**config.mk**
```make
export PLATFORM = asap7
export DESIGN_NAME = u_dec
export DESIGN_NICKNAME = d
export VERILOG_FILES = /design/src/rtl/u_pkg.sv /design/src/rtl/u_dec_u.sv /design/src/rtl/u_dec.sv
export SDC_FILE = /design/constraint.sdc
export NUM_CORES = 1
export LEC_CHECK = 0
export BUFFER_PORTS_ARGS = -buffer_cell BUFx2_ASAP7_75t_R
export CORE_UTILIZATION = 50
export CORNER = BC
export DETAILED_ROUTE_END_ITERATION = 8
export PLACE_DENSITY = 0.73
export REMOVE_ABC_BUFFERS = 1
export SLEW_MARGIN = 25
export SYNTH_ARGS = -nofsm -noshare
export SYNTH_HDL_FRONTEND = slang
export SYNTH_HIERARCHICAL = 1
export SYNTH_MINIMUM_KEEP_SIZE = 0
export SYNTH_SLANG_ARGS = --single-unit
export TNS_END_PERCENT = 20
```
**constraint.sdc**
```tcl
# times in ps, capacitances in fF
create_clock -name i_clk -period 400 [get_ports i_clk]
set_input_delay 60 -clock i_clk [delete_from_list [all_inputs] [get_ports i_clk]]
set_output_delay 60 -clock i_clk [all_outputs]
set_load 5 [all_outputs]
```
**src/rtl/u_pkg.sv**
```systemverilog
// Shared definitions for the thermometer/unary decoder: count-width helper
// and the per-word decode result carried through the pipeline.
package u_pkg;

  // Widest count the result struct can carry (W up to 65535).
  localparam int U_CNT_MAX_W = 16;

  function automatic int cw_f(input int w);
    return $clog2(w + 1);
  endfunction

  typedef struct packed {
    logic                   err;
    logic                   cmpl;
    logic [U_CNT_MAX_W-1:0] cnt;
  } u_res_t;

endpackage

```
**src/rtl/u_dec_u.sv**
```systemverilog
// Admission checker: flags a word as standard unary (ones from bit 0) or,
// when enabled, complemented unary (zeros from bit 0, ones above).
module u
  import u_pkg::*;
#(
  parameter int W                     = 32,
  parameter bit P_ADMIT_COMPLIMENT_EN = 1'b1
) (
  input  logic [W-1:0] x,
  output logic         ok,
  output logic         cmpl
);

  logic [W-2:0] rise;
  logic [W-2:0] fall;
  logic         is_std;
  logic         is_cmp;

  // A 0 below a 1 breaks standard form; a 1 below a 0 breaks complemented form.
  genvar gi;
  generate
    for (gi = 0; gi < W - 1; gi++) begin : g_edge
      assign rise[gi] = !x[gi] && x[gi+1];
      assign fall[gi] = x[gi] && !x[gi+1];
    end
  endgenerate

  assign is_std = ~|rise;
  assign is_cmp = ~|fall;

  // All-zeros and all-ones satisfy both shapes and are reported as standard.
  assign cmpl = P_ADMIT_COMPLIMENT_EN && is_cmp && !is_std;
  assign ok   = is_std || cmpl;

endmodule

```
**src/rtl/u_dec.sv**
```systemverilog
// Two-stage valid/ready unary decoder: S1 holds the word and admits it,
// S2 holds {err, cmpl, cnt}; rejected words bump a saturating error counter.
module u_dec
  import u_pkg::*;
#(
  parameter int  W                     = 32,
  parameter bit  P_ADMIT_COMPLIMENT_EN = 1'b1,
  parameter int  P_ERR_CNT_W           = 16,
  localparam int CW                    = cw_f(W)
) (
  input  logic                   i_clk,
  input  logic                   i_rst_n,
  input  logic                   i_vld,
  input  logic [W-1:0]           i_x,
  output logic                   o_rdy,
  output logic                   o_vld,
  input  logic                   i_rdy,
  output logic [CW-1:0]          o_cnt,
  output logic                   o_cmpl,
  output logic                   o_err,
  input  logic                   i_err_clr,
  output logic [P_ERR_CNT_W-1:0] o_err_cnt
);

  logic                   s1_vld_reg;
  logic [W-1:0]           s1_x_reg;
  logic                   s2_vld_reg;
  u_res_t                 s2_res_reg;
  logic [P_ERR_CNT_W-1:0] err_cnt_reg;

  logic                   s2_adv;
  logic                   s1_rdy;
  logic                   adm_ok;
  logic                   adm_cmpl;
  logic [CW-1:0]          lo_cnt;
  logic [CW-1:0]          tz_cnt;
  logic [CW-1:0]          cnt_sel;
  u_res_t                 s1_res_next;
  logic                   err_inc;

  assign s2_adv = !s2_vld_reg || i_rdy;
  assign s1_rdy = !s1_vld_reg || s2_adv;

  u #(
    .W                    (W),
    .P_ADMIT_COMPLIMENT_EN(P_ADMIT_COMPLIMENT_EN)
  ) u_adm (
    .x   (s1_x_reg),
    .ok  (adm_ok),
    .cmpl(adm_cmpl)
  );

  // Leading-one position + 1 gives the standard count; the lowest one's
  // index is the zero run length of a complemented word.
  always_comb begin
    lo_cnt = '0;
    for (int i = 0; i < W; i++) begin
      if (s1_x_reg[i]) lo_cnt = CW'(i + 1);
    end
    tz_cnt = CW'(W);
    for (int i = W - 1; i >= 0; i--) begin
      if (s1_x_reg[i]) tz_cnt = CW'(i);
    end
  end

  always_comb begin
    cnt_sel          = adm_cmpl ? tz_cnt : lo_cnt;
    s1_res_next      = '0;
    s1_res_next.err  = !adm_ok;
    s1_res_next.cmpl = adm_ok && adm_cmpl;
    s1_res_next.cnt  = adm_ok ? U_CNT_MAX_W'(cnt_sel) : '0;
  end

  assign err_inc = s2_adv && s1_vld_reg && s1_res_next.err && !(&err_cnt_reg);

  // Data register only loads on a handshake; in-flight words are dropped by
  // clearing the valids, so it needs no reset.
  always_ff @(posedge i_clk) begin
    if (s1_rdy && i_vld) begin
      s1_x_reg <= i_x;
    end
  end

  always_ff @(posedge i_clk) begin
    if (!i_rst_n) begin
      s1_vld_reg  <= 1'b0;
      s2_vld_reg  <= 1'b0;
      s2_res_reg  <= '0;
      err_cnt_reg <= '0;
    end else begin
      if (s1_rdy) begin
        s1_vld_reg <= i_vld;
      end
      if (s2_adv) begin
        s2_vld_reg <= s1_vld_reg;
        if (s1_vld_reg) begin
          s2_res_reg <= s1_res_next;
        end
      end
      if (i_err_clr) begin
        err_cnt_reg <= '0;
      end else if (err_inc) begin
        err_cnt_reg <= err_cnt_reg + P_ERR_CNT_W'(1);
      end
    end
  end

  assign o_rdy     = s1_rdy;
  assign o_vld     = s2_vld_reg;
  assign o_cnt     = s2_res_reg.cnt[CW-1:0];
  assign o_cmpl    = s2_res_reg.cmpl;
  assign o_err     = s2_res_reg.err;
  assign o_err_cnt = err_cnt_reg;

endmodule

```
**asap7_excerpts/config.mk**
```make
# Some lines of asap7/config.mk
# A value set with ?= is a default, which the design's own settings replace.
export DONT_USE_CELLS          = *x1p*_ASAP7* *xp*_ASAP7*
export DONT_USE_CELLS          += SDF* ICG*
export IO_PLACER_H             ?= M4
export IO_PLACER_V             ?= M5
export MIN_ROUTING_LAYER       ?= M2
export MIN_CLK_ROUTING_LAYER   ?= M4
export MAX_ROUTING_LAYER       ?= M7
```
**asap7_excerpts/tech.lef**
```lef
# Some lines of asap7/lef/asap7_tech_1x_201209.lef
LAYER M2
  TYPE ROUTING ;
  DIRECTION HORIZONTAL ;
  WIDTH 0.018 ;
  PITCH 0.045 0.036 ;
END M2
LAYER M3
  TYPE ROUTING ;
  DIRECTION VERTICAL ;
  PITCH 0.036 ;
  WIDTH 0.018 ;
END M3
LAYER M4
  TYPE ROUTING ;
  DIRECTION HORIZONTAL ;
  PITCH 0.048 ;
  WIDTH 0.024 ;
END M4
LAYER M5
  TYPE ROUTING ;
  DIRECTION VERTICAL ;
  PITCH 0.048 ;
  WIDTH 0.024 ;
END M5
LAYER M6
  TYPE ROUTING ;
  DIRECTION HORIZONTAL ;
  PITCH 0.064 ;
  WIDTH 0.032 ;
END M6
LAYER M7
  TYPE ROUTING ;
  DIRECTION VERTICAL ;
  PITCH 0.064 ;
  WIDTH 0.032 ;
  TYPE ROUTING ;
  DIRECTION VERTICAL ;
END M7
# Some lines of asap7/lef/asap7sc7p5t_28_R_1x_220121a.lef
SITE asap7sc7p5t
  CLASS CORE ;
  SIZE 0.054 BY 0.270 ;
END asap7sc7p5t
```
**asap7_excerpts/setRC.tcl**
```tcl
# Some lines of asap7/setRC.tcl
# kohm/um and fF/um, for estimates until the routed wires are extracted.
set_layer_rc -layer M2 -resistance 4.62311E-02 -capacitance 1.84542E-01
set_layer_rc -layer M3 -resistance 3.63251E-02 -capacitance 1.53955E-01
set_layer_rc -layer M4 -resistance 2.03083E-02 -capacitance 1.89434E-01
set_layer_rc -layer M5 -resistance 1.93005E-02 -capacitance 1.71593E-01
set_layer_rc -layer M6 -resistance 1.18619E-02 -capacitance 1.76146E-01
set_layer_rc -layer M7 -resistance 1.25311E-02 -capacitance 1.47030E-01
set_wire_rc -signal -resistance 3.23151E-02 -capacitance 1.73323E-01
set_wire_rc -clock -resistance 5.13971E-02 -capacitance 1.44549E-01
```
**asap7_excerpts/cells.lib**
```liberty
/* Excerpt of the cell library that the flow read, with its values unchanged. It holds, for a
   selection of cell families, the type with the most instances after synthesis. Some cells of the
   worst setup path after layout are included. Some of that path's arcs have their delay table, in
   full. All files have the units and conditions of the first. Everything else is left out. */
/* asap7/lib/NLDM/asap7sc7p5t_AO_RVT_FF_nldm_211120.lib.gz */
library (asap7sc7p5t_AO_RVT_FF_nldm_211120) {
  delay_model : table_lookup;
  capacitive_load_unit (1,ff);
  leakage_power_unit : "1pW";
  time_unit : "1ps";
  voltage_unit : "1V";
  nom_temperature : 0;
  nom_voltage : 0.77;
  operating_conditions (PVT_0P77V_0C) {
    process : 1;
    temperature : 0;
    voltage : 0.77;
  }
  cell (AO21x1_ASAP7_75t_R) {
    area : 0.08748;
    leakage_power () {
      value : 82.0151;
    }
    pin (Y) {
      direction : output;
      function : "(A1 * A2) + (B)";
    }
    pin (A1) {
      direction : input;
      capacitance : 0.620008;
    }
    pin (A2) {
      direction : input;
      capacitance : 0.634173;
    }
    pin (B) {
      direction : input;
      capacitance : 0.634463;
    }
  }
}
/* asap7/lib/NLDM/asap7sc7p5t_INVBUF_RVT_FF_nldm_220122.lib.gz */
library (asap7sc7p5t_INVBUF_RVT_FF_nldm_211120) {
  cell (INVx1_ASAP7_75t_R) {
    area : 0.04374;
    leakage_power () {
      value : 32.6162;
    }
    pin (Y) {
      direction : output;
      function : "!A";
    }
    pin (A) {
      direction : input;
      capacitance : 0.683716;
    }
  }
}
/* asap7/lib/NLDM/asap7sc7p5t_SIMPLE_RVT_FF_nldm_211120.lib.gz */
library (asap7sc7p5t_SIMPLE_RVT_FF_nldm_250407) {
  lu_table_template (delay_template_7x7) {
    variable_1 : input_net_transition;
    variable_2 : total_output_net_capacitance;
  }
  cell (AND3x2_ASAP7_75t_R) {
    area : 0.10206;
    pin (Y) {
      direction : output;
      function : "(A * B * C)";
      timing () {
        related_pin : "C";
        timing_sense : positive_unate;
        timing_type : combinational;
        cell_rise (delay_template_7x7) {
          index_1 ("5, 10, 20, 40, 80, 160, 320");
          index_2 ("1.44, 2.88, 5.76, 11.52, 23.04, 46.08, 92.16");
          values ( \
            "20.8595, 23.7911, 28.6501, 37.0738, 52.7043, 83.2407, 144.086", \
            "21.5565, 24.4839, 29.3456, 37.7633, 53.3973, 83.9436, 144.774", \
            "22.8341, 25.763, 30.6164, 39.0352, 54.6688, 85.2211, 146.055", \
            "24.8464, 27.8319, 32.7705, 41.267, 56.9442, 87.4818, 148.321", \
            "27.9655, 31.0326, 36.036, 44.6269, 60.4475, 91.0697, 151.908", \
            "32.5601, 35.8158, 40.9738, 49.7267, 65.5362, 96.2103, 157.218", \
            "38.5549, 42.1204, 47.6565, 56.7682, 72.9357, 103.655, 164.643" \
          );
        }
      }
    }
    pin (A) {
      direction : input;
      capacitance : 0.654126;
    }
    pin (B) {
      direction : input;
      capacitance : 0.612335;
    }
    pin (C) {
      direction : input;
      capacitance : 0.645518;
    }
  }
  cell (OR3x2_ASAP7_75t_R) {
    area : 0.10206;
    pin (Y) {
      direction : output;
      function : "(A) + (B) + (C)";
      timing () {
        related_pin : "C";
        timing_sense : positive_unate;
        timing_type : combinational;
        cell_fall (delay_template_7x7) {
          index_1 ("5, 10, 20, 40, 80, 160, 320");
          index_2 ("1.44, 2.88, 5.76, 11.52, 23.04, 46.08, 92.16");
          values ( \
            "24.4282, 27.352, 32.0677, 39.999, 54.1627, 81.231, 134.858", \
            "25.3237, 28.2422, 32.9567, 40.8896, 55.0685, 82.1443, 135.765", \
            "27.023, 29.9376, 34.6591, 42.5824, 56.7753, 83.8553, 137.487", \
            "29.9781, 32.9546, 37.7433, 45.7129, 59.8987, 86.976, 140.602", \
            "34.5943, 37.6557, 42.5685, 50.7063, 65.0995, 92.2696, 145.905", \
            "42.199, 45.4343, 50.6399, 58.895, 73.4605, 100.756, 154.493", \
            "55.0278, 58.5305, 64.044, 72.8799, 87.8003, 115.302, 169.005" \
          );
        }
      }
    }
    pin (A) {
      direction : input;
      capacitance : 0.654571;
    }
    pin (B) {
      direction : input;
      capacitance : 0.613134;
    }
    pin (C) {
      direction : input;
      capacitance : 0.643408;
    }
  }
}
/* asap7/lib/NLDM/asap7sc7p5t_SEQ_RVT_FF_nldm_220123.lib */
library (asap7sc7p5t_SEQ_RVT_FF_nldm_220123) {
  cell (DFFHQNx1_ASAP7_75t_R) {
    area : 0.2916;
    leakage_power () {
      value : 150.698;
    }
    pin (QN) {
      direction : output;
      function : "IQN";
    }
    pin (CLK) {
      direction : input;
      capacitance : 0.52201;
    }
    pin (D) {
      direction : input;
      capacitance : 0.62135;
    }
    ff (IQN,IQNN) {
      clocked_on : "CLK";
      next_state : "!D";
    }
  }
}
```
Word-level counts from Yosys, hierarchy flattened --
Cells that the tools add are included.
Operators by class: $add $sub $neg 1, muxes and demuxes 66, bitwise logic cells 1, reduce and logical (&&, ||, !) cells 114
Operators by type and width (number):
- 6-bit two-way mux | 65
- 1-bit logical AND | 68
- 31-bit OR reduction | 2
- 1-bit zero test | 38
- 16-bit by 1-bit adder with 16-bit output (second input constant) | 1
- 16-bit AND reduction | 1
- 1-bit logical OR | 3
- 2-bit AND reduction | 1
- 2-bit OR reduction | 1
- 1-bit two-way mux | 1
- 1-bit NOT | 1
Storage, ports and cells: flip-flop bits (word level) 58, bits of input ports 37, output and inout port bits 26, word-level logic and storage cells 189

Depth between registers and ports, before layout --
word-level depth 34, mapped depth 14, mapped depth without buffers 13

By module --
The synthesis kept the hierarchy.
By module, submodules not included:
- u_dec | instances 1, cells each 397, area an instance 46.058 µm², seq. area each 16.913 µm²
- u | instances 1, cells each 76, area an instance 7.203 µm², seq. area each 0.000 µm²

Least setup slack after synthesis --
No wires, ideal clock.
path type reg-to-reg, start point register s1_x_reg[9], end point register err_cnt_reg[12], in the netlist o_err_cnt[12], setup time 15.2 ps, arrival time 330.3 ps, required time 384.8 ps, path slack 54.5 ps, stages on the path, launching flop included 15, buffers on the path 1, period minus slack after synthesis 345.5 ps, cells stage by stage DFFHQNx1 BUFx2 INVx1 AND2x2 OA222x2 OA211x2 NAND2x1 OAI21x1 OR3x1 OR3x2 OR3x2 OR3x2 OR3x1 NAND2x1 AND3x2
Between the ends: longest elaborated chain between the ends 9, elaborated cells between the ends (all ways) 14, those cells by class reduce/logical: 14
Ends and longest elaborated chain:
- from (decl) | RTL line u_dec.sv:26 | logic [W-1:0] s1_x_reg;
- from (signal assigned) | RTL line u_dec.sv:80 | s1_x_reg <= i_x;
- 1-bit zero test | RTL line u_dec_u.sv:23, u_dec_u.sv:24
- 1-bit logical AND | RTL line u_dec_u.sv:24 | assign fall[gi] = x[gi] && !x[gi+1];
- 31-bit OR reduction | RTL line u_dec_u.sv:29 | assign is_cmp = ~|fall;
- 1-bit zero test | RTL line u_dec_u.sv:29
- 1-bit logical AND | RTL line u_dec_u.sv:32 | assign cmpl = P_ADMIT_COMPLIMENT_EN && is_cmp && !is_std;
- 1-bit logical OR (*) | RTL line u_dec_u.sv:33 | assign ok = is_std || cmpl;
- via adm_ok | RTL line u_dec.sv:33 | logic adm_ok;
- 1-bit zero test (*) | RTL line u_dec.sv:69 | s1_res_next.err = !adm_ok;
- 1-bit logical AND (*) (2 in series) | RTL line u_dec.sv:74 | assign err_inc = s2_adv && s1_vld_reg && s1_res_next.err && !(&err_cnt_reg);
- to (signal assigned) | RTL line u_dec.sv:103 | err_cnt_reg <= err_cnt_reg + P_ERR_CNT_W'(1);
- to (decl) | RTL line u_dec.sv:29 | logic [P_ERR_CNT_W-1:0] err_cnt_reg;
The timed path passes the listed nets; every way through them passes the cells marked *. A chain may end at the register's enable or synchronous reset.

Worst setup path in the final report --
start point register s1_x_reg[10], end point register err_cnt_reg[12], in the netlist o_err_cnt[12]
Same word-level chain as after synthesis.

Use of the excerpt's cells after synthesis --
Instances and area:
- INVx1 | number 81, total area 3.543 µm²
- DFFHQNx1 | number 58, total area 16.913 µm²
- AO21x1 | number 50, total area 4.374 µm²
- OR3x2 | number 3, total area 0.306 µm²
- AND3x2 | number 1, total area 0.102 µm²
- other types (29) | number 280, total area 28.023 µm²
- all cells | number 473, total area 53.261 µm²

Slew, load and delay along the final worst setup path --
Extracted parasitics: loads include the wires, and delays are computed at the effective capacitance, not at the whole load.
Launch: path type reg-to-reg, launch clock arrival 46.5 ps
Arc by arc:
- DFFHQNx1 | arc CLK to QN, edges rise to rise, wire delay to the input 0.0 ps, input slew 23.8 ps, fanout 6, load 5.42 fF, arc delay 55.2 ps
- INVx1 | arc A to Y, edges rise to fall, wire delay to the input 0.4 ps, input slew 41.2 ps, fanout 5, load 3.85 fF, arc delay 21.7 ps
- AND2x2 | arc A to Y, edges fall to fall, wire delay to the input 0.3 ps, input slew 28.7 ps, fanout 1, load 0.74 fF, arc delay 21.0 ps
- OA222x2 | arc B1 to Y, edges fall to fall, wire delay to the input 0.1 ps, input slew 6.1 ps, fanout 1, load 0.69 fF, arc delay 20.3 ps
- OA211x2 | arc C to Y, edges fall to fall, wire delay to the input 0.1 ps, input slew 8.0 ps, fanout 2, load 2.21 fF, arc delay 29.6 ps
- NAND2x1 | arc A to Y, edges fall to rise, wire delay to the input 0.2 ps, input slew 13.2 ps, fanout 1, load 1.30 fF, arc delay 12.0 ps
- OAI21x1 | arc A1 to Y, edges rise to fall, wire delay to the input 0.1 ps, input slew 13.9 ps, fanout 4, load 3.32 fF, arc delay 12.7 ps
- OR3x1 | arc B to Y, edges fall to fall, wire delay to the input 0.3 ps, input slew 21.3 ps, fanout 3, load 2.81 fF, arc delay 29.2 ps
- OR3x2 | arc C to Y, edges fall to fall, wire delay to the input 0.3 ps, input slew 19.6 ps, fanout 4, load 3.68 fF, arc delay 31.0 ps
- OR3x2 | arc C to Y, edges fall to fall, wire delay to the input 0.5 ps, input slew 16.5 ps, fanout 5, load 4.27 fF, arc delay 31.4 ps
- OR3x2 | arc C to Y, edges fall to fall, wire delay to the input 0.6 ps, input slew 18.7 ps, fanout 4, load 3.34 fF, arc delay 30.3 ps
- OR3x1 | arc C to Y, edges fall to fall, wire delay to the input 0.3 ps, input slew 15.6 ps, fanout 2, load 1.94 fF, arc delay 25.5 ps
- NAND2x1 | arc B to Y, edges fall to rise, wire delay to the input 0.3 ps, input slew 15.4 ps, fanout 1, load 0.71 fF, arc delay 8.9 ps
- AND3x2 | arc C to Y, edges rise to rise, wire delay to the input 0.1 ps, input slew 13.3 ps, fanout 1, load 0.66 fF, arc delay 20.4 ps
At the end point: arrival time 399.1 ps, required time 439.1 ps, path slack 40.0 ps

==> flow_metrics.tcl <==
set metrics [dict create \
    status "complete, no violations" \
    maxSlewViolCount 0 \
    grt.overflow.total 0 \
    synth_warnings 33 \
    die-area_um2 151.8 \
    grtUsagem2_pct 19.85 \
    root_buffer "BUFx2" \
    syn_inst 473 \
    critical_path_class "flip-flop to flip-flop" \
    layout-drive-gt1-share_pct 32.28 \
    largest_reg_flops 32 \
    swShare_pct 30.57 \
    fin_crit_ps 360.0 \
    clkLatencyLatePin_ps 47 \
    cts_tree "built" \
    start_util_pct 51.96 \
    postCtsResizedCells 0 \
    die_y_um 12.32 \
    grt_usage_pct 8.769 \
    io_pins 63 \
    pwr_density_cell_mw_per_mm2 9758 \
    hold_start "i_x[13]" \
    seqPwrFrac_pct 42.5 \
    vdd_drop_max_mv 2.883 \
    cp_slowest_cell "DFFHQNx1" \
    setup_violations 0 \
    grt.m3_usage_pct 16.67 \
    seq_area_frac_synth_pct 31.75 \
    p_int_uw 412.8 \
    p_comb_share_pct 25.2 \
    min_path_type "primary input to flip-flop" \
    ys_types 34 \
    nets 568 \
    antenna_left 0 \
    p_leak_nw 36.68 \
    grt_pass1_vias 3877 \
    crit_top_cell "OR3x2" \
    cts_sinks 58 \
    drc 0 \
    switching_power_uw 181.8 \
    cts_setup_buffers 0 \
    rr_worst_depth 13 \
    cap_violations 0 \
    rsz0062_at_grt "no" \
    syn_area_um2 53.26 \
    cts_buffer_depth 2 \
    cts-hold-fix-buffers 0 \
    synth_top_area_cell "DFFHQNx1" \
    cts_inserted_buffers 9 \
    grt_pass1_wl_mm 1.737 \
    h-tree-depth 3 \
    fmaxAchievable_mhz 2777 \
    place_ws_ps 41.99 \
    end_kind "flip-flop" \
    vias 4131 \
    holdPathStages 2 \
    setup_tns_ps 0 \
    yosysTopAreaCellShare_pct 31.75 \
    gr-usage-m4_pct 3.332 \
    synth.area.top_cells "DFFHQNx1 (32%), AO21x1 (8.2%), NOR2x1 (6.9%), INVx1 (6.7%), NAND2x1 (6.1%)" \
    finalCritPeriodShare_pct 90.01 \
    num_rows 37 \
    hold_viol_final 0 \
    place.gp.congestion 0.5746 \
    worst_slack_ps 39.96 \
    top_usage_layer "M2" \
    r2r_end "o_err_cnt[12]" \
    die_w_um 12.32 \
    dr.pass1.iters 4 \
    wirelength_mm 1.056 \
    area_delta_synth_final_pct 14.40 \
    maxSlewHeadroom_pct 62.59 \
    worstPathCellList "INVx1 -> AND2x2 -> OA222x2 -> OA211x2 -> NAND2x1 -> OAI21x1 -> OR3x1 -> OR3x2 -> OR3x2 -> OR3x2 -> OR3x1 -> NAND2x1 -> AND3x2" \
    r2r_setup_slack_ps 40 \
    p_total_uw 594.6 \
    cp_max_fo 6 \
    diodes 0 \
    cpPeakStageDelay_ps 55 \
    core_um2 102.5 \
    clk_pin_slew_ps 24 \
    vias_per_cell 6.772 \
    drtIter0Drc 124 \
    syn_area_per_cell_um2 0.1126 \
    grt_max_degree 35 \
    critPathRequiredTime_ps 439 \
    worstPathArrival_ps 399 \
    worstMarginPinSlew_ps 119.7 \
    min_to "s1_x_reg[13]" \
    start_kind "flip-flop" \
    portBuffers 62 \
    ys_ff_latch 58 \
    p_clk_share_pct 32.3 \
    timing.rr.start "s1_x_reg[10]" \
    nFillCells 610 \
    clock_skew_ps 4.172 \
    hpwlAfterDp_um 835.3 \
    post_drt_wl_per_cell_um 1.731 \
]
[cells in the final DEF (no fill, tap or decap), types with 12 or more instances in the layout]
cell and n:
AND4x1 16, AND3x1 22, INVx1 81, AND2x2 20, OAI21x1 13, AO21x1 50
OR3x1 12, NAND2x1 37, OA211x2 18, OA21x2 21, DFFHQNx1 58, BUFx2 72
NOR2x1 42
[per-stage QoR]
step                      utilization [%]  hold slack (ps)  std cells  area, um^2
final                               59.45            23.68        610       60.93
after global routing                59.45            19.51        610       60.93
after CTS                           59.45            22.48        610       60.93
after detailed placement            57.60            38.88        594       59.03
after global placement              57.60            38.39        594       59.03
after floorplan                         -            36.76        449       51.51
[cell usage after synthesis, drive strengths merged]
master	n
OA222	1
NOR2	42
OR5	2
AO222	3
OA211	18
AND3	23
AO22	3
AND5	6
OA22	2
NAND2	37
AND2	20
OR3	15
OA21	21
AOI22	3
NAND3	1
BUF	24
OAI22	4
OR4	6
AOI21	2
NOR3	1
AO32	2
XNOR2	5
OR2	10
OAI21	13
AND4	16
AO21	50
INV	81
AO221	4
DFFHQN	58
[worst max-delay path, delay by kind of cell, from the launching register on]
kind / cells / cell delay [ps]
DFF: 1 / 55
and+or+nand+nor: 9 / 210
AOI/OAI and AO/OA: 3 / 63
buffers and inverters: 1 / 22
[power by group through the flow]
stage | Combinational, mW | Sequential [mW] | Clock (mW)
after detailed placement | 0.149 | 0.261 | 0
final | 0.150 | 0.253 | 0.192
after floorplan | 0.117 | 0.264 | 0
after CTS | 0.149 | 0.253 | 0.194
after global placement | 0.148 | 0.260 | 0
after global routing | 0.156 | 0.254 | 0.202
[worst max path at each step]
stage                             from  slack, ps             to  cells after the start
final                     s1_x_reg[10]         40  o_err_cnt[12]                     13
after global routing      s1_x_reg[10]         31  o_err_cnt[12]                     13
after CTS                 s1_x_reg[10]         43  o_err_cnt[12]                     13
after detailed placement  s1_x_reg[10]         42  o_err_cnt[12]                     13
after global placement    s1_x_reg[10]         48  o_err_cnt[12]                     13
after floorplan            s1_x_reg[9]         49  o_err_cnt[12]                     13
[metal layers]
metal | share of wire [%] | routed length, um
M4 | 9.9 | 105
M5 | 4.4 | 46
M3 | 46 | 491
M6 | 0 | 0
M2 | 39 | 413
M7 | 0 | 0
[kinds of logic after synthesis]
family | share of synthesized area, %
buffers and inverters | 9.937
and+or+nand+nor | 31.29
xor gates and xnor gates | 1.506
AOI/OAI and AO/OA | 25.51
DFF | 31.75
[final cells by class]
cell class / count / area, um^2 / area share, %
Clock buffer: 14 / 1.750 / 2.872
Clock inverter: 2 / 0.1458 / 0.2393
Inverter: 81 / 3.543 / 5.815
Multi-Input combinational cell: 310 / 31.06 / 50.97
Sequential cell: 58 / 16.91 / 27.76
Tap cell: 74 / 2.158 / 3.542
Timing Repair Buffer: 71 / 5.365 / 8.806
Power figures use the tool's default switching activity.
